[config.mk]
export PLATFORM = asap7
export DESIGN_NAME = debug_report_tx
export DESIGN_NICKNAME = d
export VERILOG_FILES = /design/src/rtl/debug_report_tx.sv
export SDC_FILE = /design/constraint.sdc
export NUM_CORES = 1
export LEC_CHECK = 0
export BUFFER_PORTS_ARGS = -buffer_cell BUFx2_ASAP7_75t_R
export CORE_ASPECT_RATIO = 0.8
export CORE_MARGIN = 0.75
export CORE_UTILIZATION = 60
export CORNER = BC
export CTS_BUF_LIST = BUFx2_ASAP7_75t_R
export CTS_CLUSTER_DIAMETER = 8
export DETAILED_ROUTE_END_ITERATION = 10
export GPL_TIMING_DRIVEN = 0
export HOLD_SLACK_MARGIN = 10.0
export PLACE_DENSITY = 0.89
export SYNTH_ARGS = -nofsm -noshare
export SYNTH_HDL_FRONTEND = slang
export SYNTH_SLANG_ARGS = --single-unit
[constraint.sdc]
# times in ps, capacitances in fF
create_clock -name i_clk -period 840 [get_ports i_clk]
set_input_delay 168 -clock i_clk [delete_from_list [all_inputs] [get_ports i_clk]]
set_output_delay 168 -clock i_clk [all_outputs]
set_load 0.5 [all_outputs]
[src/rtl/debug_report_tx.sv]
// Streams a debug report (PC, cycle count, register file, data memory) to a UART
// transmitter one byte at a time, least-significant byte of each word first.
module debug_report_tx #(
  parameter int unsigned BITS_SIZE     = 32,
  parameter int unsigned SIZE_TRAMA    = 8,
  parameter int unsigned NUM_REGS      = 32,
  parameter int unsigned SIZE_MEM_DATA = 16
) (
  input  logic                        i_clk,
  input  logic                        i_reset,
  input  logic                        i_start,
  input  logic [BITS_SIZE-1:0]        i_mips_pc,
  input  logic [BITS_SIZE-1:0]        i_clk_wiz_count,
  input  logic [BITS_SIZE-1:0]        i_data_reg_file,
  input  logic [BITS_SIZE-1:0]        i_data_mem,
  input  logic                        i_uart_tx_done,
  output logic [$clog2(NUM_REGS)-1:0] o_select_register_dir,
  output logic [BITS_SIZE-1:0]        o_select_mem_dir,
  output logic [SIZE_TRAMA-1:0]       o_uart_tx_data,
  output logic                        o_flag_tx_ready,
  output logic                        o_busy,
  output logic                        o_done
);

  localparam int unsigned NUM_WORDS = 2 + NUM_REGS + SIZE_MEM_DATA;
  localparam int unsigned NUM_BYTES = BITS_SIZE / SIZE_TRAMA;
  localparam int unsigned MEM_BASE  = 2 + NUM_REGS;
  localparam int unsigned WORD_W    = $clog2(NUM_WORDS);
  localparam int unsigned BYTE_W    = (NUM_BYTES > 1) ? $clog2(NUM_BYTES) : 1;
  localparam int unsigned REG_W     = $clog2(NUM_REGS);

  typedef enum logic [2:0] {
    S_IDLE,
    S_LOAD,
    S_SEND,
    S_WAIT,
    S_DONE
  } state_t;

  state_t                r_state;
  state_t                w_state_next;
  logic                  r_start;
  logic [BITS_SIZE-1:0]  r_snap_pc;
  logic [BITS_SIZE-1:0]  r_snap_cyc;
  logic [WORD_W-1:0]     r_word;
  logic [WORD_W-1:0]     w_word_next;
  logic [BYTE_W-1:0]     r_byte;
  logic [BITS_SIZE-1:0]  r_shift;
  logic [BITS_SIZE-1:0]  w_word_data;
  logic                  w_last_byte;
  logic                  w_last_word;
  logic                  w_accept_start;
  logic                  w_sel_active;
  logic [REG_W-1:0]      w_sel_reg;
  logic [BITS_SIZE-1:0]  w_sel_mem;
  logic                  r_busy;
  logic                  r_tx_ready;
  logic                  r_done;
  logic [REG_W-1:0]      r_sel_reg;
  logic [BITS_SIZE-1:0]  r_sel_mem;

  // i_start is only honoured from a quiet IDLE; it arms r_start for one cycle.
  assign w_accept_start = (r_state == S_IDLE) && i_start && !r_start;

  // Next-state and word-index sequencing.
  always_comb begin
    w_state_next = r_state;
    w_word_next  = r_word;
    w_last_byte  = (r_byte == BYTE_W'(NUM_BYTES - 1));
    w_last_word  = (r_word == WORD_W'(NUM_WORDS - 1));
    case (r_state)
      S_IDLE: begin
        if (r_start) begin
          w_state_next = S_LOAD;
          w_word_next  = '0;
        end
      end
      S_LOAD: w_state_next = S_SEND;
      S_SEND: w_state_next = S_WAIT;
      S_WAIT: begin
        if (i_uart_tx_done) begin
          if (!w_last_byte) begin
            w_state_next = S_SEND;
          end else if (!w_last_word) begin
            w_state_next = S_LOAD;
            w_word_next  = r_word + WORD_W'(1);
          end else begin
            w_state_next = S_DONE;
          end
        end
      end
      S_DONE:  w_state_next = S_IDLE;
      default: w_state_next = S_IDLE;
    endcase
  end

  // Source word for the current index; read data is valid while in LOAD.
  always_comb begin
    w_word_data = i_data_mem;
    if (r_word == '0) begin
      w_word_data = r_snap_pc;
    end else if (r_word == WORD_W'(1)) begin
      w_word_data = r_snap_cyc;
    end else if (r_word < WORD_W'(MEM_BASE)) begin
      w_word_data = i_data_reg_file;
    end
  end

  // Read selects follow the upcoming word index and idle at zero outside a report.
  always_comb begin
    w_sel_active = (w_state_next == S_LOAD) || (w_state_next == S_SEND) ||
                   (w_state_next == S_WAIT);
    w_sel_reg    = '0;
    w_sel_mem    = '0;
    if (w_sel_active && (w_word_next >= WORD_W'(2)) && (w_word_next < WORD_W'(MEM_BASE))) begin
      w_sel_reg = REG_W'(w_word_next - WORD_W'(2));
    end
    if (w_sel_active && (w_word_next >= WORD_W'(MEM_BASE))) begin
      w_sel_mem = BITS_SIZE'(w_word_next - WORD_W'(MEM_BASE));
    end
  end

  always_ff @(posedge i_clk or posedge i_reset) begin
    if (i_reset) begin
      r_state    <= S_IDLE;
      r_start    <= 1'b0;
      r_snap_pc  <= '0;
      r_snap_cyc <= '0;
      r_word     <= '0;
      r_byte     <= '0;
      r_shift    <= '0;
      r_busy     <= 1'b0;
      r_tx_ready <= 1'b0;
      r_done     <= 1'b0;
      r_sel_reg  <= '0;
      r_sel_mem  <= '0;
    end else begin
      r_state    <= w_state_next;
      r_word     <= w_word_next;
      r_start    <= w_accept_start;
      if (w_accept_start) begin
        r_snap_pc  <= i_mips_pc;
        r_snap_cyc <= i_clk_wiz_count;
      end
      if (r_state == S_LOAD) begin
        r_shift <= w_word_data;
        r_byte  <= '0;
      end else if ((r_state == S_WAIT) && i_uart_tx_done && !w_last_byte) begin
        r_shift <= r_shift >> SIZE_TRAMA;
        r_byte  <= r_byte + BYTE_W'(1);
      end
      r_busy     <= (w_state_next != S_IDLE);
      r_tx_ready <= (w_state_next == S_SEND);
      r_done     <= (w_state_next == S_DONE);
      r_sel_reg  <= w_sel_reg;
      r_sel_mem  <= w_sel_mem;
    end
  end

  assign o_uart_tx_data        = r_shift[SIZE_TRAMA-1:0];
  assign o_flag_tx_ready       = r_tx_ready;
  assign o_busy                = r_busy;
  assign o_done                = r_done;
  assign o_select_register_dir = r_sel_reg;
  assign o_select_mem_dir      = r_sel_mem;

endmodule
* Yosys cells after proc, flatten, opt, wreduce, memory -nomap -nowiden
Cells that the tools add are included.
** Cells by class
- Reduce and logical (&&, ||, !) cells :: 15
- $lt $le $gt $ge :: 4
- Eq/ne operators :: 10
- Multiplexer cells :: 19
- $add $sub $neg :: 4
** Operators by type and width (number)
- $mux 32 :: 6
- $mux 6 :: 4
- $eq 3x2->1 const B :: 4
- $lt 6x6->1 const B :: 2
- $mux 3 :: 4
- $pmux 3 s4 :: 1
- $pmux 6 s2 :: 1
- $logic_and 1x1->1 :: 7
- $sub 6x6->7 const B :: 1
- $add 6x1->6 const B :: 1
- $eq 3x1->1 const B :: 2
- $eq 6x1->1 const B :: 1
- $eq 6x6->1 const B :: 1
- $ge 6x2->1 const B :: 1
- $ge 6x6->1 const B :: 1
- $logic_not 6->1 :: 1
- $mux 5 :: 1
- $sub 5x2->5 const B :: 1
- $mux 2 :: 2
- $eq 3x3->1 const B :: 1
- $logic_not 3->1 :: 1
- $reduce_bool 3->1 :: 1
- $add 2x1->2 const B :: 1
- $eq 2x2->1 const B :: 1
- 3 further kinds :: 5
** Word-level totals
- Logic and storage cells :: 64
- Input bits :: 132
- Output and inout bits :: 48
- Register bits :: 148

* Logic depth before layout (Yosys ltp)
- Word-level depth :: 11
- Depth in mapped cells :: 9
- Depth with buffers taken out :: 8

* Least setup slack after synthesis
Ideal clock, no wire load.
- Kind :: input to register
- Start :: input port i_uart_tx_done
- End :: register r_sel_reg[0] (netlist: o_select_register_dir[0])
- Path slack :: 497.0 ps
- Library setup time :: 14.8 ps
- Buffers on the path :: 0
- Stages on the path :: 7
- Arrival :: 328.2 ps
- Required time :: 825.2 ps
- Cells stage by stage :: INVx1 > OR5x1 > OA211x2 > AOI21x1 > AND4x1 > XNOR2x2 > AND3x1
** On the way
- Longest elaborated chain between the ends :: 8
- Elaborated cells on any way between the ends :: 15
- Those cells by class :: 1 x add/sub; 2 x order compare; 3 x eq/ne; 5 x mux; 4 x reduce/logical
** RTL lines
- from (decl) :: RTL line 16 : input logic i_uart_tx_done,
- branches (longest 7 deep; another with $ge 6x2->1)
- $mux 5 (*) :: RTL line 115 : if (w_sel_active && (w_word_next >= WORD_W'(2)) && (w_word_next < WORD_W'(MEM_BASE))) begin
- named net w_sel_reg[0] :: RTL line 54 : logic [REG_W-1:0] w_sel_reg;
- to (signal assigned) :: RTL line 155 : r_sel_reg <= w_sel_reg;
- to (decl) :: RTL line 59 : logic [REG_W-1:0] r_sel_reg;
Mark *: on every way through the listed nets, which the timed path passes.
A chain may end at the register's enable or synchronous reset.

* Final worst setup path
- Start :: register r_done (netlist: o_done)
- End :: output port o_done
** RTL lines
- from (decl) :: RTL line 58 : logic r_done;
- from (signal assigned) :: RTL line 154 : r_done <= (w_state_next == S_DONE);
- to (decl) :: RTL line 22 : output logic o_done
No word-level cell between the ends.

==> impl_metrics.py <==
metrics = {
    "cts": {
        "cts_hold_repair.buffers": 0,
        "cts_setup_buffers": 0,
        "cts_tree": "done",
        "clock_path_buffers": 2,
        "clk_transition_reported_paths_ps": 25,
        "insertion_delay_ps": 60,
        "root_buffer": "BUFx2",
        "cts_resized": 0,
        "clock-sinks": 120,
        "numCtsBuffers": 17,
        "cts_max_level": 4,
    },
    "sta": {
        "fin_crit_sh_pct": 38.2,
        "clock_skew_ps": 4.75,
        "hold_viol": 0,
        "setup_viol": 0,
        "setup_slack_ps": 519,
        "slew_violations": 0,
        "period_minus_slack_ps": 321,
        "tightest_slew_ps": 81.9,
        "max_freq_ghz": 3.12,
        "tns_ps": 0,
        "rsz0062_at_grt": "no",
        "slew_headroom_pct": 74.4,
    },
    "drt": {
        "num_vias": 7151,
        "post_drt_wl_per_cell_um": 1.91,
        "ant_nets": 0,
        "wl_m4_um": 393,
        "wl_m3_um": 880,
        "wirelength_m2_um": 678,
        "first_iter_violations": 283,
        "routed_via_density": 6.78,
        "route.detailed.drc": 0,
        "dr.pass1.iters": 4,
        "totalWireLength_mm": 2.01,
    },
    "critical_path": {
        "timing.rr.start": "r_word[2]",
        "startpoint": "o_done",
        "critPathKind": "reg -> out",
        "critPathSlowestCell": "DFFASRHQNx1",
        "crit_path_end_kind": "output pin",
        "cp.required_ps": 672,
        "slowest_delay_ps": 62,
        "path_max_fanout": 7,
        "start_kind": "flip-flop",
        "crit_family": "flip-flops",
        "crit_chain": "INVx2 -> BUFx2",
        "path_buf_inv": 2,
        "cp_data_arrival_time_ps": 153,
    },
    "synth": {
        "synthTopCellsByArea": "DFFASRHQNx1 (49%), NAND2x1 (8.9%), OA21x2 (7.4%)",
        "seq_area_frac_synth_pct": 48.6,
        "synth_area_per_cell_um2": 0.146,
        "netlist.top_cell.by_area": "DFFASRHQNx1",
        "synthDistinctLibCells": 32,
        "synthCells": 641,
        "syn_area_um2": 93.6,
        "ys_warn_count": 1,
        "synth_top_area_share_pct": 48.6,
        "yosys_register_bits": 120,
    },
    "global_route": {
        "grt_pass1_vias": 6623,
        "grt_max_degree": 49,
        "grt_usage_pct": 12.8,
        "grt_pass1_wl_mm": 3.21,
        "grt_overflow_total": 0,
    },
    "power_and_ir_drop": {
        "power.total_mw": 1.11,
        "powerDensity_mw_per_mm2": 9510,
        "irDropWorstVdd_mv": 3.37,
        "p_leak_nw": 55.9,
    },
    "final_layout": {
        "syn_to_final_growth_pct": 24.8,
        "fin_cells": 1054,
        "final_cell_mix": "BUFx2 (239), DFFASRHQNx1 (120), TIEHIx1 (120)",
        "fill_cells": 768,
        "antenna_cells": 0,
        "fin_area_um2": 117,
        "nNetsFinal": 1091,
        "multi_input_area_um2": 39.9,
        "regArea_um2": 45.5,
        "drive_above_1_share_pct": 42.3,
        "layout_commonest_cell": "BUFx2",
    },
    "hold_path": {
        "hold_class": "reg -> reg",
        "min_from": "r_shift[4]",
    },
    "flow_run": {
        "cap_violations": 0,
    },
    "floorplanning": {
        "start_util_pct": 60.7,
        "core_area_um2": 154,
        "ios": 180,
        "die_y_um": 12.7,
        "die_x_um": 15.5,
        "rows": 41,
        "die_area_um2": 196,
    },
    "placed_design": {
        "port-buffer-count": 152,
        "hpwlAfterDp_mm": 1.60,
        "gp_congestion": 0.608,
        "dp_cells": 1022,
        "dpl_cell_area_um2": 114,
        "post-place-ws_ps": 465,
    },
    "run_status": {
        "status": "finished clean",
    },
}
power by group:
group          total, mW  switching [mW]  internal (mW)
logic              0.550           0.267          0.283
registers          0.430          0.0759          0.354
clock network      0.130          0.0917         0.0382
layout make-up:
class	count	area share, %
Sequential cell	120	38.9
Buffer	72	4.54
Tie cell	147	5.50
Tap cell	82	2.05
Inverter	63	2.46
Clock buffer	17	1.06
Clock inverter	15	1.25
Multi-Input combinational cell	384	34.2
Timing Repair Buffer	154	10.0
flip-flops by register name, summed over array words and instances, names as in the netlist:
register	count
r_start	1
r_word	6
r_snap_cyc	32
r_byte	2
r_shift	32
o_flag_tx_ready	1
r_state	2
o_done	1
o_select_mem_dir	5
o_select_register_dir	5
r_snap_pc	32
o_busy	1
path summary, 6_finish.rpt:
check / endpoint / slack [ps] / depth (start not counted)
setup / recovery: o_done / 519 / 2
hold / removal: r_shift[4] / 40 / 1
setup reg to reg: r_shift[8] / 566 / 7
hold reg to reg: r_shift[4] / 40 / 1
max in group asynchronous: r_snap_cyc[9] / 604 / 4
min in group asynchronous: r_snap_cyc[31] / 116 / 2
metal layers:
layer	share of wire, %	track usage [%]
M3	44	23.0
M4	20	5.54
M5	2.9	3.02
M7	0	0
M6	0	0
M2	34	32.2
Yosys cell counts, drive strengths merged:
master and number:
AO221 8, AND2 21, OA222 17, NAND3 2, OR5 1, AO21 33
AND3 25, TIEHI 1, OAI21 18, AND5 2, OR3 15, INV 63
OAI22 8, BUF 72, AND4 5, OA31 1, XNOR2 2, DFFASRHQN 120
NAND2 95, TIELO 1, OR2 3, OA211 34, NOR2 6, OA21 68
AOI21 17, OR4 3
logic make-up (layout without fill, tap and decap cells):
family                 after synthesis  after routing  synth area share, %
AND/OR/NAND/NOR                    178            178                 17.3
XOR/XNOR                             2              2                0.343
AO/OA/AOI/OAI                      204            204                 25.0
other                                2            147               0.0934
buffers and inverters              135            321                 8.71
flip-flops                         120            120                 48.6
metrics by stage:
step	util [%]	hold slack, ps
2_1_floorplan	-	37.3
3_3_place_gp	73.5	39.3
3_5_place_dp	74.0	39.8
4_1_cts	75.7	40.3
5_1_grt	75.7	41.0
6_report	75.7	40.0
No activity file was read; power rests on OpenSTA's default activity.
